--- src/rtl/score_keeper_if.sv ---
// Game-event and score-display bundle between the game logic and score_keeper.
// The master drives the event pulses and the slave (score_keeper) drives the registered results.
interface score_keeper_if;
  logic        game_start;
  logic        eat_1;
  logic        eat_2;
  logic        bonus_1;
  logic        bonus_2;
  logic        crash_1;
  logic        crash_2;
  logic [15:0] score_1;
  logic [15:0] score_2;
  logic [15:0] high_score;
  logic [1:0]  state;
  logic [1:0]  winner;
  logic        round_over;

  modport master (
    output game_start, eat_1, eat_2, bonus_1, bonus_2, crash_1, crash_2,
    input  score_1, score_2, high_score, state, winner, round_over
  );

  modport slave (
    input  game_start, eat_1, eat_2, bonus_1, bonus_2, crash_1, crash_2,
    output score_1, score_2, high_score, state, winner, round_over
  );
endinterface

--- src/rtl/score_keeper.sv ---
// Per-player score accumulation, round state machine, winner decision and session high score.
// Every output comes straight from a register, so the display never sees intermediate values.
module score_keeper #(
  parameter int MAX_SCORE    = 99,
  parameter int FOOD_POINTS  = 1,
  parameter int BONUS_POINTS = 5,
  parameter int WIN_SCORE    = 20
) (
  input  logic          clk,
  input  logic          rst,
  score_keeper_if.slave bus
);

  typedef enum logic [1:0] {
    IDLE    = 2'b00,
    PLAYING = 2'b01,
    OVER    = 2'b10
  } state_t;

  localparam logic [1:0] WIN_NONE = 2'b00;
  localparam logic [1:0] WIN_P1   = 2'b01;
  localparam logic [1:0] WIN_P2   = 2'b10;
  localparam logic [1:0] WIN_DRAW = 2'b11;

  state_t      state_q, state_d;
  logic [15:0] score_1_q, score_1_d;
  logic [15:0] score_2_q, score_2_d;
  logic [15:0] high_q, high_d;
  logic [1:0]  winner_q, winner_d;
  logic        round_over_q;
  logic        enter_over;

  logic [16:0] sum_1, sum_2;
  logic [15:0] inc_1, inc_2;
  logic        reach_1, reach_2;

  // Sums are one bit wider than the score so saturation never sees a wrapped value
  always_comb begin
    sum_1 = {1'b0, score_1_q}
          + (bus.eat_1   ? 17'(FOOD_POINTS)  : 17'd0)
          + (bus.bonus_1 ? 17'(BONUS_POINTS) : 17'd0);
    sum_2 = {1'b0, score_2_q}
          + (bus.eat_2   ? 17'(FOOD_POINTS)  : 17'd0)
          + (bus.bonus_2 ? 17'(BONUS_POINTS) : 17'd0);
    inc_1   = (sum_1 > 17'(MAX_SCORE)) ? 16'(MAX_SCORE) : sum_1[15:0];
    inc_2   = (sum_2 > 17'(MAX_SCORE)) ? 16'(MAX_SCORE) : sum_2[15:0];
    reach_1 = (inc_1 >= 16'(WIN_SCORE));
    reach_2 = (inc_2 >= 16'(WIN_SCORE));
  end

  always_comb begin
    state_d    = state_q;
    score_1_d  = score_1_q;
    score_2_d  = score_2_q;
    winner_d   = winner_q;
    enter_over = 1'b0;

    case (state_q)
      IDLE: begin
        if (bus.game_start) begin
          state_d   = PLAYING;
          score_1_d = '0;
          score_2_d = '0;
          winner_d  = WIN_NONE;
        end
      end
      PLAYING: begin
        if (bus.game_start) begin
          score_1_d = '0;
          score_2_d = '0;
          winner_d  = WIN_NONE;
        end else if (bus.crash_1 || bus.crash_2) begin
          // A crash freezes both scores; the survivor wins, a double crash goes on points
          state_d    = OVER;
          enter_over = 1'b1;
          if (bus.crash_1 && bus.crash_2) begin
            if (score_1_q > score_2_q)      winner_d = WIN_P1;
            else if (score_2_q > score_1_q) winner_d = WIN_P2;
            else                            winner_d = WIN_DRAW;
          end else if (bus.crash_1) begin
            winner_d = WIN_P2;
          end else begin
            winner_d = WIN_P1;
          end
        end else begin
          score_1_d = inc_1;
          score_2_d = inc_2;
          if (reach_1 || reach_2) begin
            state_d    = OVER;
            enter_over = 1'b1;
            if (reach_1 && reach_2) begin
              if (inc_1 > inc_2)      winner_d = WIN_P1;
              else if (inc_2 > inc_1) winner_d = WIN_P2;
              else                    winner_d = WIN_DRAW;
            end else if (reach_1) begin
              winner_d = WIN_P1;
            end else begin
              winner_d = WIN_P2;
            end
          end
        end
      end
      OVER: begin
        if (bus.game_start) begin
          state_d   = PLAYING;
          score_1_d = '0;
          score_2_d = '0;
          winner_d  = WIN_NONE;
        end
      end
      default: begin
        state_d = IDLE;
      end
    endcase
  end

  // High score looks at the final scores registered on the edge that ends the round
  always_comb begin
    high_d = high_q;
    if (enter_over) begin
      if (score_1_d > high_d) high_d = score_1_d;
      if (score_2_d > high_d) high_d = score_2_d;
    end
  end

  always_ff @(posedge clk or posedge rst) begin
    if (rst) begin
      state_q      <= IDLE;
      score_1_q    <= '0;
      score_2_q    <= '0;
      high_q       <= '0;
      winner_q     <= WIN_NONE;
      round_over_q <= 1'b0;
    end else begin
      state_q      <= state_d;
      score_1_q    <= score_1_d;
      score_2_q    <= score_2_d;
      high_q       <= high_d;
      winner_q     <= winner_d;
      round_over_q <= enter_over;
    end
  end

  assign bus.score_1    = score_1_q;
  assign bus.score_2    = score_2_q;
  assign bus.high_score = high_q;
  assign bus.state      = state_q;
  assign bus.winner     = winner_q;
  assign bus.round_over = round_over_q;

endmodule

--- src/flat_wrapper.sv ---
// flat-port wrapper written by rule: the top's interface ports become plain ports
module score_keeper_flat 
#(
  parameter int MAX_SCORE    = 99,
  parameter int FOOD_POINTS  = 1,
  parameter int BONUS_POINTS = 5,
  parameter int WIN_SCORE    = 20
)
  (clk, rst, bus_game_start, bus_eat_1, bus_eat_2, bus_bonus_1, bus_bonus_2, bus_crash_1, bus_crash_2, bus_score_1, bus_score_2, bus_high_score, bus_state, bus_winner, bus_round_over);
  score_keeper_if bus_i ();
  input  logic clk;
  input  logic rst;
  input wire logic [$bits(bus_i.game_start)-1:0] bus_game_start;
  input wire logic [$bits(bus_i.eat_1)-1:0] bus_eat_1;
  input wire logic [$bits(bus_i.eat_2)-1:0] bus_eat_2;
  input wire logic [$bits(bus_i.bonus_1)-1:0] bus_bonus_1;
  input wire logic [$bits(bus_i.bonus_2)-1:0] bus_bonus_2;
  input wire logic [$bits(bus_i.crash_1)-1:0] bus_crash_1;
  input wire logic [$bits(bus_i.crash_2)-1:0] bus_crash_2;
  output wire logic [$bits(bus_i.score_1)-1:0] bus_score_1;
  output wire logic [$bits(bus_i.score_2)-1:0] bus_score_2;
  output wire logic [$bits(bus_i.high_score)-1:0] bus_high_score;
  output wire logic [$bits(bus_i.state)-1:0] bus_state;
  output wire logic [$bits(bus_i.winner)-1:0] bus_winner;
  output wire logic [$bits(bus_i.round_over)-1:0] bus_round_over;
  assign bus_i.game_start = bus_game_start;
  assign bus_i.eat_1 = bus_eat_1;
  assign bus_i.eat_2 = bus_eat_2;
  assign bus_i.bonus_1 = bus_bonus_1;
  assign bus_i.bonus_2 = bus_bonus_2;
  assign bus_i.crash_1 = bus_crash_1;
  assign bus_i.crash_2 = bus_crash_2;
  assign bus_score_1 = bus_i.score_1;
  assign bus_score_2 = bus_i.score_2;
  assign bus_high_score = bus_i.high_score;
  assign bus_state = bus_i.state;
  assign bus_winner = bus_i.winner;
  assign bus_round_over = bus_i.round_over;
  score_keeper #(.MAX_SCORE(MAX_SCORE), .FOOD_POINTS(FOOD_POINTS), .BONUS_POINTS(BONUS_POINTS), .WIN_SCORE(WIN_SCORE)) u_core (.clk(clk), .rst(rst), .bus(bus_i));
endmodule
--- config.mk ---
export PLATFORM = asap7
export DESIGN_NAME = score_keeper_flat
export DESIGN_NICKNAME = d
export VERILOG_FILES = /design/src/rtl/score_keeper_if.sv /design/src/rtl/score_keeper.sv /design/src/flat_wrapper.sv
export SDC_FILE = /design/constraint.sdc
export NUM_CORES = 1
export LEC_CHECK = 0
export ABC_AREA = 1
export BUFFER_PORTS_ARGS = -buffer_cell BUFx2_ASAP7_75t_R
export CORE_ASPECT_RATIO = 0.6
export CORE_MARGIN = 3
export CORE_UTILIZATION = 25
export CORNER = TC
export CTS_CLUSTER_DIAMETER = 10
export DETAILED_ROUTE_END_ITERATION = 12
export PLACE_DENSITY = 0.41
export SLEW_MARGIN = 20
export SYNTH_ARGS = -nofsm -noshare
export SYNTH_HDL_FRONTEND = slang
export SYNTH_SLANG_ARGS = --single-unit
--- constraint.sdc ---
# times in ps, capacitances in fF
create_clock -name clk -period 770 [get_ports clk]
set_input_delay 77 -clock clk [delete_from_list [all_inputs] [get_ports clk]]
set_output_delay 77 -clock clk [all_outputs]
set_load 2 [all_outputs]
**Word level (Yosys, flattened, before mapping)**

Cells that the tools add are included.
W data, S select, Z words.

- Register bits: 53
- Logic and storage cells: 74

- $add $sub $neg: 4
- $lt $le $gt $ge: 10
- Equality and inequality tests: 6
- Mux-type cells: 39
- Reduce and logical (&&, ||, !) cells: 9

Operators with widths:

| cell | count |
|---|---|
| $mux W16 | 11 |
| $gt A16 B16 Y1 | 6 |
| $pmux W16 S2 | 2 |
| $add A16 B17 Y17 | 2 |
| $add A17 B17 Y17 | 2 |
| $gt A17 B7 Y1 const B | 2 |
| $ge A16 B5 Y1 const B | 2 |
| $mux W2 | 14 |
| $mux W1 | 8 |
| $pmux W2 S2 | 2 |
| $mux W3 | 2 |
| $reduce_and A3 Y1 | 2 |
| $ne A4 B2 Y1 const B | 1 |
| $ne A3 B1 Y1 const B | 1 |
| $eq A2 B1 Y1 const B | 1 |
| $eq A2 B2 Y1 const B | 1 |
| $logic_and A1 B1 Y1 | 2 |
| $logic_not A2 Y1 | 1 |
| $logic_or A1 B1 Y1 | 2 |
| $ne A2 B1 Y1 const B | 1 |
| $ne A2 B2 Y1 const B | 1 |
| $reduce_bool A2 Y1 | 1 |
| $reduce_or A2 Y1 | 1 |

**Depth between registers and ports, before layout**

Gate-level depths: netlist of run 1.

- Word-level depth: 14
- Mapped depth: 33
- Depth with buffers taken out: 31

**Least setup slack after synthesis of run 1**

OpenSTA, ideal clock, no wires.

- Path type: input port to flip-flop
- Start: in bus_bonus_1
- End: reg u_core.high_q[7], in the netlist u_core.bus.high_score[7]
- Setup time: 24.8 ps
- Data arrival time: 747.0 ps
- Path slack: -1.8 ps
- Stages: 31
- Path through: INVx2 -> FAx1 -> INVx1 -> NOR2x1 -> AOI21x1 -> NOR2x1 -> NOR2x2 -> NOR2x2 -> NOR2x2 -> NOR2x2 -> NAND3x1 -> AOI21x1 -> XOR2x2 -> NAND2x1 -> NOR2x2 -> INVx2 -> OAI21x1 -> AOI21x1 -> NOR2x2 -> BUFx6f -> NAND2x1 -> AOI21x1 -> OAI21x1 -> NOR2x1 -> NAND2x1 -> INVx2 -> NAND2x2 -> OAI21x1 -> BUFx6f -> AND2x2 -> OAI21x1

- Word-level cells in the longest chain between the ends: 12
- Elaborated cells on any way between the ends: 18

RTL lines:

| item | line | text |
|---|---|---|
| start: declaration | flat_wrapper.sv:16 | `input wire logic [$bits(bus_i.bonus_1)-1:0] bus_bonus_1;` |
| $mux W3 (*) | score_keeper.sv:41 | `+ (bus.bonus_1 ? 17'(BONUS_POINTS) : 17'd0);` |
| $add A17 B17 Y17 (*) | score_keeper.sv:41 |  |
| $gt A17 B7 Y1 | score_keeper.sv:45 | `inc_1 = (sum_1 > 17'(MAX_SCORE)) ? 16'(MAX_SCORE) : sum_1[15:0];` |
| $mux W16 (*) | score_keeper.sv:45 |  |
| $mux W16 | score_keeper.sv:72 | `end else if (bus.crash_1 \|\| bus.crash_2) begin` |
| $mux W16 | score_keeper.sv:68 | `if (bus.game_start) begin` |
| $pmux W16 S2 | score_keeper.sv:58 | `case (state_q)` |
| $gt A16 B16 Y1 | score_keeper.sv:121 | `if (score_1_d > high_d) high_d = score_1_d;` |
| $mux W16 | score_keeper.sv:121 |  |
| $mux W16 | score_keeper.sv:120 | `if (enter_over) begin` |
| $gt A16 B16 Y1 | score_keeper.sv:122 | `if (score_2_d > high_d) high_d = score_2_d;` |
| $mux W16 | score_keeper.sv:122 |  |
| end signal: assignment | score_keeper.sv:138 | `high_q <= high_d;` |
| end: declaration | score_keeper.sv:28 | `logic [15:0] high_q, high_d;` |

Mark *: on every way between the ends. The rest lies on a longest branch, timed or not. The select of a mux whose other input is x is not followed.
A chain may end at the register's enable or synchronous reset.

**Final worst setup path of run 1**

- Start: reg u_core.score_1_q[0], in the netlist u_core.bus.score_1[0]
- End: reg u_core.high_q[5], in the netlist u_core.bus.high_score[5]

- Word-level cells in the longest chain between the ends: 12
- Elaborated cells on any way between the ends: 19

RTL lines:

| item | line | text |
|---|---|---|
| start: declaration | score_keeper.sv:26 | `logic [15:0] score_1_q, score_1_d;` |
| start signal: assignment | score_keeper.sv:136 | `score_1_q <= score_1_d;` |
| $add A16 B17 Y17 (*) | score_keeper.sv:40 | `+ (bus.eat_1 ? 17'(FOOD_POINTS) : 17'd0)` |
| $add A17 B17 Y17 (*) | score_keeper.sv:41 |  |
| $gt A17 B7 Y1 | score_keeper.sv:45 |  |
| $mux W16 (*) | score_keeper.sv:45 |  |
| $mux W16 (*) | score_keeper.sv:72 |  |
| $mux W16 (*) | score_keeper.sv:68 |  |
| $pmux W16 S2 (*) | score_keeper.sv:58 |  |
| named net u_core.score_1_d[2] | score_keeper.sv:26 |  |
| $gt A16 B16 Y1 | score_keeper.sv:121 |  |
| $mux W16 (*) | score_keeper.sv:121 |  |
| $mux W16 (*) | score_keeper.sv:120 |  |
| $gt A16 B16 Y1 | score_keeper.sv:122 |  |
| $mux W16 (*) | score_keeper.sv:122 |  |

Mark *: on every way through the listed nets, which the timed path passes. The rest lies on a longest branch. The select of a mux whose other input is x is not followed.

==> reports/results.md, run 1 <==
* setup TNS: 0 ps
* number of standard cells in the final layout excluding fillers: 1,052
* launching element type of the critical path: register
* setup violation total in the final timing report: 0
* total power after layout: 0.479 mW
* Pre-antenna DRT Iters: 4
* static leakage power: 97.8 nW
* Max Clk Rate: 1320 MHz
* worst hold path class: in -> async
* vias in the first global route: 6,148
* number of nets with antenna violations after detailed routing: 0
* worst-case setup slack after placement: -15.9 ps
* reg2reg end: u_core.bus.high_score[5]
* nature of the critical path endpoint: register
* worst r2r path cells: 29
* clock buffers created by TritonCTS: 5
* largest net degree at the start of global routing: 54
* CP most frequent cell: NAND2x1_ASAP7_75t_R
* run status: finished clean
* worst clock skew on the final layout: 3.73 ps
* Detailed Route Iter0 Violations: 82
* worst-case headroom to the max-slew limit: 0.317
* Buf+Inv Stages, Crit Path: 4
* net total in the final layout: 959
* DIE WIDTH: 30.0 µm
* depth of the CTS H-tree: 2
* I/O pin count: 62
* via-per-instance ratio: 6.73
* Initial Utilization: 0.257
* endpoints failing hold: 0
* count of cell types in the netlist: 43
* weighted congestion reported at the end of routability-driven placement: 0.571
* number of I/O port buffers: 61
* netlist area before placement: 86.6 µm²
* type of the worst setup path: reg -> reg
* post-layout util: 0.311
* cell with the most instances after synthesis: INVx1_ASAP7_75t_R
* most instantiated cells after synthesis: 142 x INVx1_ASAP7_75t_R, 109 x NOR2x1_ASAP7_75t_R, 104 x NAND2x1_ASAP7_75t_R, 64 x OAI21x1_ASAP7_75t_R, 53 x DFFASRHQNx1_ASAP7_75t_R
* hold-fix buffer count after cts: 0
* GRT Overall Usage: 0.0517
* vias post-DR: 7,075
* max-slew violation count: 0
* transition at the pin with the smallest max-transition slack: 219 ps
* area growth from synthesis to layout: 21.0%
* kind of cell with the highest combined delay on the critical path: simple AND/OR/NAND/NOR gates
* biggest fanout along the worst timing path: 14
* Post-Layout Inst Area: 105 µm²
* Post-Place Cell Area: 102 µm²
* WHS: 56.3 ps
* Vert. Die Dim: 20.4 µm
* launch point of the worst reg-to-reg path: u_core.bus.score_1[0]
* sequential share of the synthesized area: 0.232
* Worst Setup Slack, final: 14.2 ps
* CTS tree: built
* CORE AREA: 337 µm²
* Arr. time, crit path: 791 ps
* Max rail drop VDD: 1.45 mV
* drt drc: 0
* clock tree root driver cell: BUFx8_ASAP7_75t_R
* time the worst path needs with I/O delays and setup: 756 ps
* clk sinks: 53
* clock latency at the later pin of the worst-skew pair: 53 ps
* Wirelength per Cell: 2.52 µm
* max-cap check violation count: 0
* ratio of cells with drive above 1 in the final layout: 0.286
* die area: 613 µm²
* synthesized flop and latch total: 53
* CTS max path bufs: 2
* setup repair after global routing missed its margin: true
* FF-to-FF setup slack: 14 ps
* mean area per synthesized cell: 0.115 µm²
* top cell type's share of synthesized area: 0.232
* cell row count: 52
* dominant register cell in the synthesized netlist: DFFASRHQNx1_ASAP7_75t_R
* number of warnings printed during yosys synthesis: 1
* largest cells by area after synthesis: DFFASRHQNx1_ASAP7_75t_R 23%, NOR2x1_ASAP7_75t_R 11%, NAND2x1_ASAP7_75t_R 11%
* delay contributed by the slowest stage of the critical path: 72 ps
* total power divided by cell area: 4570 mW/mm²
* Required @ worst endpoint: 805 ps
* total congestion overflow: 0
* Antenna diodes: 0
* wire length of the first global-routing pass: 3.85 mm
* share of the clock period used by the worst path: 0.982
* post-CTS clock slew at the launch and capture registers of the worst setup and hold paths: 21 ps
* cell type contributing the most total cell area after synthesis: DFFASRHQNx1_ASAP7_75t_R
* Routed Wire Length: 2.65 mm
* HPWL after detailed placement: 2.23 mm
* async set-reset flop share out of synthesis: 1.00
* standard cell with the maximum stage delay on the critical path: DFFASRHQNx1_ASAP7_75t_R
* count of mapped cells out of synthesis: 755
* Placed Cells incl. Taps: 1,037
where the power goes:
group / total, mW / internal (mW) / switching (mW)
Combinational: 0.336 / 0.151 / 0.184
Clock: 0.0594 / 0.0285 / 0.0309
Sequential: 0.0840 / 0.0688 / 0.0152
worst register-to-register path, delay by kind of cell (launching register included):
kind,cells,stage delay (ps)
xor+xnor,1,47
flops,1,72
simple gates,16,340
compound gates,7,150
fa+ha+maj,1,37
buf+inv,4,94
logic make-up after synthesis:
group	Yosys count	synth area share
and+or+nand+nor	333	0.388
xor gates and xnor gates	16	0.0296
adders and majority gates	4	0.00859
buffers and inverters	178	0.109
DFF	53	0.232
other	1	0.000505
AOI/OAI and AO/OA	170	0.233
final cells by class:
| cell class | count | area (µm²) |
|---|---|---|
| fill | 1673 | 232 |
| sequential | 53 | 20.1 |
| tie | 53 | 2.32 |
| clock buffer | 7 | 1.12 |
| inverter | 149 | 6.75 |
| multi-input combinational | 523 | 57.6 |
| timing repair buffer | 162 | 13.8 |
| tap | 104 | 3.03 |
| clock inverter | 1 | 0.0729 |
state kept, by name, indices dropped and copies added (netlist names):
| signal | count |
|---|---|
| u_core.bus.high_score | 16 |
| u_core.bus.score_1 | 16 |
| u_core.bus.score_2 | 16 |
| u_core.bus.state | 2 |
| u_core.bus.winner | 2 |
| u_core.bus.round_over | 1 |
what timing repair did:
item / CTS / global route
setup buffers: 0 / 6
resized for setup: 0 / 10
endpoints found under the setup margin: 0 / 15
cells in the final DEF, fill, tap and decap left out, drive strengths merged:
master     count
BUF          169
INV          150
NOR2         115
NAND2        110
OAI21         64
DFFASRHQN     53
TIEHI         53
AOI21         50
AND2          41
NAND3         28
AO21          17
AND3          15
XOR2          15
AO22          12
OR3            7
AO32           6
OR5            5
OA21           5
OR4            5
OA211          4
AOI211         4
AOI221         3
FA             3
NOR3           3
OAI22          2
OA22           2
AND4           2
AO31           1
MAJ            1
OR2            1
AND5           1
XNOR2          1
metal layers:
layer  vias to the layer above  GRT usage  routed length [µm]
M7                           -          0                   0
M6                           0          0                   0
M5                           0     0.0143                 113
M4                          57     0.0182                 207
M3                         327     0.0837                1050
M2                        3987      0.137                1280
M1                        2704          -                   -
worst max path at each step:
stage                                from                        to  cells past startpoint
finish              u_core.bus.score_1[0]  u_core.bus.high_score[5]                     29
global route        u_core.bus.score_1[0]  u_core.bus.high_score[5]                     28
CTS                 u_core.bus.score_1[0]  u_core.bus.high_score[5]                     31
detailed placement            bus_bonus_1  u_core.bus.high_score[5]                     33
global placement              bus_bonus_1  u_core.bus.high_score[5]                     29
floorplan                     bus_bonus_1  u_core.bus.high_score[7]                     31
No activity file was read; power rests on OpenSTA's default activity.
==> run 2: changes to the inputs <==
--- a/config.mk
+++ b/config.mk
@@ -13,6 +13,7 @@
 export CORNER = TC
 export CTS_CLUSTER_DIAMETER = 10
 export DETAILED_ROUTE_END_ITERATION = 12
+export MAX_ROUTING_LAYER = M5
 export PLACE_DENSITY = 0.41
 export SLEW_MARGIN = 20
 export SYNTH_ARGS = -nofsm -noshare
==> constraint.sdc (replaced) <==
# times in ps, capacitances in fF
create_clock -name clk -period 770 [get_ports clk]
set_input_delay 154 -clock clk [delete_from_list [all_inputs] [get_ports clk]]
set_output_delay 154 -clock clk [all_outputs]
set_load 2 [all_outputs]
==> reports/results.md, run 2 (synthesis results as in run 1) <==
* run status: finished, violations left
* failing checks: setup timing
* worst clock skew on the final layout: 4.46 ps
* weighted congestion reported at the end of routability-driven placement: 0.621
* worst hold path class: reg -> reg
* Vert. Die Dim: 20.4 µm
* time the worst path needs with I/O delays and setup: 802 ps
* largest net degree at the start of global routing: 54
* Required @ worst endpoint: 806 ps
* clock latency at the later pin of the worst-skew pair: 55 ps
* CTS tree: built
* nature of the critical path endpoint: register
* worst-case setup slack after placement: -101 ps
* Max rail drop VDD: 0.971 mV
* net total in the final layout: 1,009
* commonest non-fill, non-tap cell in the layout: INVx1_ASAP7_75t_R
* cell row count: 52
* static leakage power: 108 nW
* setup TNS: -419 ps
* clock buffers created by TritonCTS: 5
* post-CTS clock slew at the launch and capture registers of the worst setup and hold paths: 21 ps
* launching element type of the critical path: input port
* Detailed Route Iter0 Violations: 91
* vias in the first global route: 6,399
* via-per-instance ratio: 6.61
* endpoints failing hold: 0
* share of the clock period used by the worst path: 1.04
* vias post-DR: 7,280
* DIE WIDTH: 30.0 µm
* type of the worst setup path: in -> reg
* biggest fanout along the worst timing path: 12
* setup violation total in the final timing report: 15
* CP most frequent cell: NAND2x1_ASAP7_75t_R
* setup repair after global routing missed its margin: true
* M3 WL: 1.11 mm
* clock tree root driver cell: BUFx8_ASAP7_75t_R
* drt drc: 0
* depth of the CTS H-tree: 2
* sum of routed wire segments on M2: 1.38 mm
* delay contributed by the slowest stage of the critical path: 34 ps
* number of I/O port buffers: 61
* transition at the pin with the smallest max-transition slack: 198 ps
* I/O pin count: 62
* CTS max path bufs: 2
* max-cap check violation count: 0
* Pre-antenna DRT Iters: 4
* Max Clk Rate: 1250 MHz
* wire length of the first global-routing pass: 4.03 mm
* ratio of cells with drive above 1 in the final layout: 0.326
* Routed Wire Length: 2.76 mm
* top library cells by usage in the layout, fill and taps aside: 140 x INVx1_ASAP7_75t_R, 137 x BUFx3_ASAP7_75t_R, 108 x NOR2x1_ASAP7_75t_R
* area growth from synthesis to layout: 26.9%
* total power divided by cell area: 4540 mW/mm²
* Arr. time, crit path: 838 ps
* number of nets with antenna violations after detailed routing: 0
* worst-case headroom to the max-slew limit: 0.382
* max-slew violation count: 0
* clk sinks: 53
* total congestion overflow: 0
* Initial Utilization: 0.257
* HPWL after detailed placement: 2.31 mm
* top routing layer used: M5
* detailed-routed wire length on M4: 200 µm
* Worst Setup Slack, final: -32.2 ps
* standard cell with the maximum stage delay on the critical path: FAx1_ASAP7_75t_R
* hold-fix buffer count after cts: 0
* Antenna diodes: 0
* GRT Overall Usage: 0.0708
* Wirelength per Cell: 2.50 µm
* die area: 613 µm²
* CORE AREA: 337 µm²
run 2: changes by cell type in the layout (fill, tap and decap cells not counted), sizes merged:
cell  before  now
BUF      169  219
run 2: where the power goes:
| group | internal (mW) | switching (mW) | leakage, nW | total (mW) |
|---|---|---|---|---|
| clock | 0.0255 | 0.0308 | 1.43 | 0.0563 |
| sequential | 0.0687 | 0.0156 | 7.78 | 0.0844 |
| combinational | 0.166 | 0.191 | 99.1 | 0.358 |
| total | 0.261 | 0.238 | 108 | 0.499 |
run 2: path summary, 6_finish.rpt:
path | from | to | slack [ps] | cells past startpoint
setup reg to reg | u_core.bus.score_1[0] | u_core.bus.high_score[2] | 6 | 32
hold reg to reg | u_core.bus.winner[1] | u_core.bus.winner[1] | 58 | 1
max in group asynchronous | rst | u_core.bus.state[0] | 574 | 3
hold / removal | u_core.bus.winner[1] | u_core.bus.winner[1] | 58 | 1
min in group asynchronous | rst | u_core.bus.score_2[15] | 143 | 3
setup / recovery | bus_bonus_1 | u_core.bus.high_score[2] | -32 | 34
run 2: per-layer routing:
| layer | up-vias | GRT usage |
|---|---|---|
| M7 | - | - |
| M6 | 0 | - |
| M5 | 0 | 0.00908 |
| M4 | 57 | 0.0157 |
| M3 | 357 | 0.0905 |
| M2 | 4061 | 0.150 |
| M1 | 2805 | - |
run 2: layout make-up:
cell class	count	area (µm²)
inverter	149	6.91
multi-input combinational	523	57.8
clock buffer	7	1.02
tap	104	3.03
timing repair buffer	212	18.7
fill	1692	227
clock inverter	1	0.0875
tie	53	2.32
sequential	53	20.1
run 2: worst max-delay path: cells and delay by family:
kind                       cells  cell delay (ps)
adders and majority gates      1               34
buffers and inverters          7              137
and+or+nand+nor               18              350
AOI/OAI and AO/OA              8              149
run 2: per-stage QoR:
stage | power [mW] | hold WS (ps) | cells | area (µm²) | utilization
6_report | 0.499 | 58.1 | 1102 | 110 | 0.326
5_1_grt | 0.524 | 60.3 | 1102 | 110 | 0.326
4_1_cts | 0.502 | 58.8 | 1099 | 110 | 0.325
3_5_place_dp | 0.436 | 59.0 | 1087 | 107 | 0.319
3_3_place_gp | 0.437 | 59.0 | 1087 | 107 | 0.319
2_1_floorplan | 0.345 | 55.9 | 807 | 89.4 | -
run 2: repair_timing:
action,in CTS,in global routing
endpoints found under the hold margin,0,0
setup buffers,2,3
cloned,2,0
pin swaps,12,3
resized for setup,21,2
endpoints found under the setup margin,15,15
==> run 3: changes to the inputs <==
--- a/config.mk
+++ b/config.mk
@@ -15,6 +15,7 @@
 export DETAILED_ROUTE_END_ITERATION = 12
 export MAX_ROUTING_LAYER = M5
 export PLACE_DENSITY = 0.41
+export RECOVER_POWER = 25
 export SLEW_MARGIN = 20
 export SYNTH_ARGS = -nofsm -noshare
 export SYNTH_HDL_FRONTEND = slang
==> reports/results.md, run 3 (synthesis results as in run 1) <==
* run status: finished, violations left
* failing checks: setup timing
* launch point of the worst reg-to-reg path: u_core.bus.score_1[0]
* WHS: 58.1 ps
* wire length of the first global-routing pass: 4.03 mm
* Placed Cells incl. Taps: 1,087
* time the worst path needs with I/O delays and setup: 802 ps
* Routed Wire Length: 2.76 mm
* clock tree root driver cell: BUFx8_ASAP7_75t_R
* net total in the final layout: 1,009
* CTS tree: built
* worst hold path class: reg -> reg
* setup repair after global routing missed its margin: true
* Post-Place Cell Area: 107 µm²
* setup violation total in the final timing report: 15
* number of standard cells in the final layout excluding fillers: 1,102
* clock share of power: 0.113
* worst clock skew on the final layout: 4.46 ps
* max-cap check violation count: 0
* GRT Overall Usage: 0.0708
* max-slew violation count: 0
* hold-fix buffer count after cts: 0
* drt drc: 0
* via-per-instance ratio: 6.60
* depth of the CTS H-tree: 2
* Initial Utilization: 0.257
* I/O pin count: 62
* first element of the critical path: bus_bonus_1
* Antenna diodes: 0
* clock latency at the later pin of the worst-skew pair: 55 ps
* number of I/O port buffers: 61
* Arr. time, crit path: 838 ps
* Wirelength per Cell: 2.50 µm
* share of the clock period used by the worst path: 1.04
* P_sw: 0.238 mW
* proportion of power drawn by flip-flops and latches: 0.169
* fill count: 1,691
* worst-case headroom to the max-slew limit: 0.138
* Required @ worst endpoint: 806 ps
* weighted congestion reported at the end of routability-driven placement: 0.621
* CORE AREA: 337 µm²
* total congestion overflow: 0
* static leakage power: 108 nW
* Pre-antenna DRT Iters: 4
* cell internal power dissipation: 0.261 mW
* Max Clk Rate: 1250 MHz
* transition at the pin with the smallest max-transition slack: 276 ps
* delay contributed by the slowest stage of the critical path: 34 ps
* number of nets with antenna violations after detailed routing: 0
* clk sinks: 53
* Worst Setup Slack, final: -32.2 ps
* top library cells by usage in the layout, fill and taps aside: 140 x INVx1_ASAP7_75t_R, 136 x BUFx3_ASAP7_75t_R, 108 x NOR2x1_ASAP7_75t_R
* area growth from synthesis to layout: 26.9%
* setup TNS: -419 ps
* biggest fanout along the worst timing path: 12
* Max rail drop VDD: 0.971 mV
* share of power burned in combinational logic: 0.718
* cell row count: 52
* total power after layout: 0.499 mW
* standard cell with the maximum stage delay on the critical path: FAx1_ASAP7_75t_R
* total power divided by cell area: 4540 mW/mm²
* commonest non-fill, non-tap cell in the layout: INVx1_ASAP7_75t_R
* vias in the first global route: 6,399
* HPWL after detailed placement: 2.31 mm
* launching element type of the critical path: input port
* post-CTS clock slew at the launch and capture registers of the worst setup and hold paths: 21 ps
* startpoint of the lowest-slack hold path: u_core.bus.winner[1]
* Post-Layout Inst Area: 110 µm²
* Vert. Die Dim: 20.4 µm
* DIE WIDTH: 30.0 µm
* CTS max path bufs: 2
* largest net degree at the start of global routing: 54
* post-layout util: 0.326
* worst-case setup slack after placement: -101 ps
* nature of the critical path endpoint: register
* ratio of cells with drive above 1 in the final layout: 0.326
* Detailed Route Iter0 Violations: 91
* vias post-DR: 7,278
* clock buffers created by TritonCTS: 5
* type of the worst setup path: in -> reg
* die area: 613 µm²
* endpoints failing hold: 0
* CP most frequent cell: NAND2x1_ASAP7_75t_R
* switching part of the total power: 0.477
run 3: path summary, 6_finish.rpt:
path | end | slack, ps | cells after the start
worst max register to register | u_core.bus.high_score[2] | 6 | 32
worst min-delay path | u_core.bus.winner[1] | 58 | 1
min in group asynchronous | u_core.bus.score_2[15] | 168 | 3
worst min register to register | u_core.bus.winner[1] | 58 | 1
worst max-delay path | u_core.bus.high_score[2] | -32 | 34
max in group asynchronous | u_core.bus.state[0] | 540 | 3
run 3: final cells by class:
class | count | area [µm²] | area share
clock buffer | 7 | 1.02 | 0.00929
clock inverter | 1 | 0.0875 | 0.000796
inverter | 149 | 6.91 | 0.0629
multi-input combinational | 523 | 57.8 | 0.526
sequential | 53 | 20.1 | 0.183
tap | 104 | 3.03 | 0.0276
tie | 53 | 2.32 | 0.0211
timing repair buffer | 212 | 18.7 | 0.170
run 3: critical path: cells and delay by family:
kind / cells / cell delay (ps)
and+or+nand+nor: 18 / 350
buffers and inverters: 7 / 137
AOI/OAI and AO/OA: 8 / 149
adders and majority gates: 1 / 34
run 3: repair_timing:
action	in CTS	in global routing
gates cloned	2	0
gates resized for setup	21	2
pin swaps	12	3
setup endpoints to repair	15	15
setup buffers	2	3
run 3: power by group through the flow:
stage               clock network [mW]  registers, mW  logic (mW)
floorplan                            0         0.0801       0.264
global placement                     0         0.0852       0.352
detailed placement                   0         0.0849       0.351
CTS                             0.0580         0.0842       0.359
global route                    0.0605         0.0854       0.378
finish                          0.0563         0.0844       0.358
run 3: per-layer routing:
metal / wire [µm] / GRT usage
M5: 69 / 0.00908
M3: 1110 / 0.0905
M7: 0 / -
M2: 1380 / 0.150
M4: 201 / 0.0157
M6: 0 / -
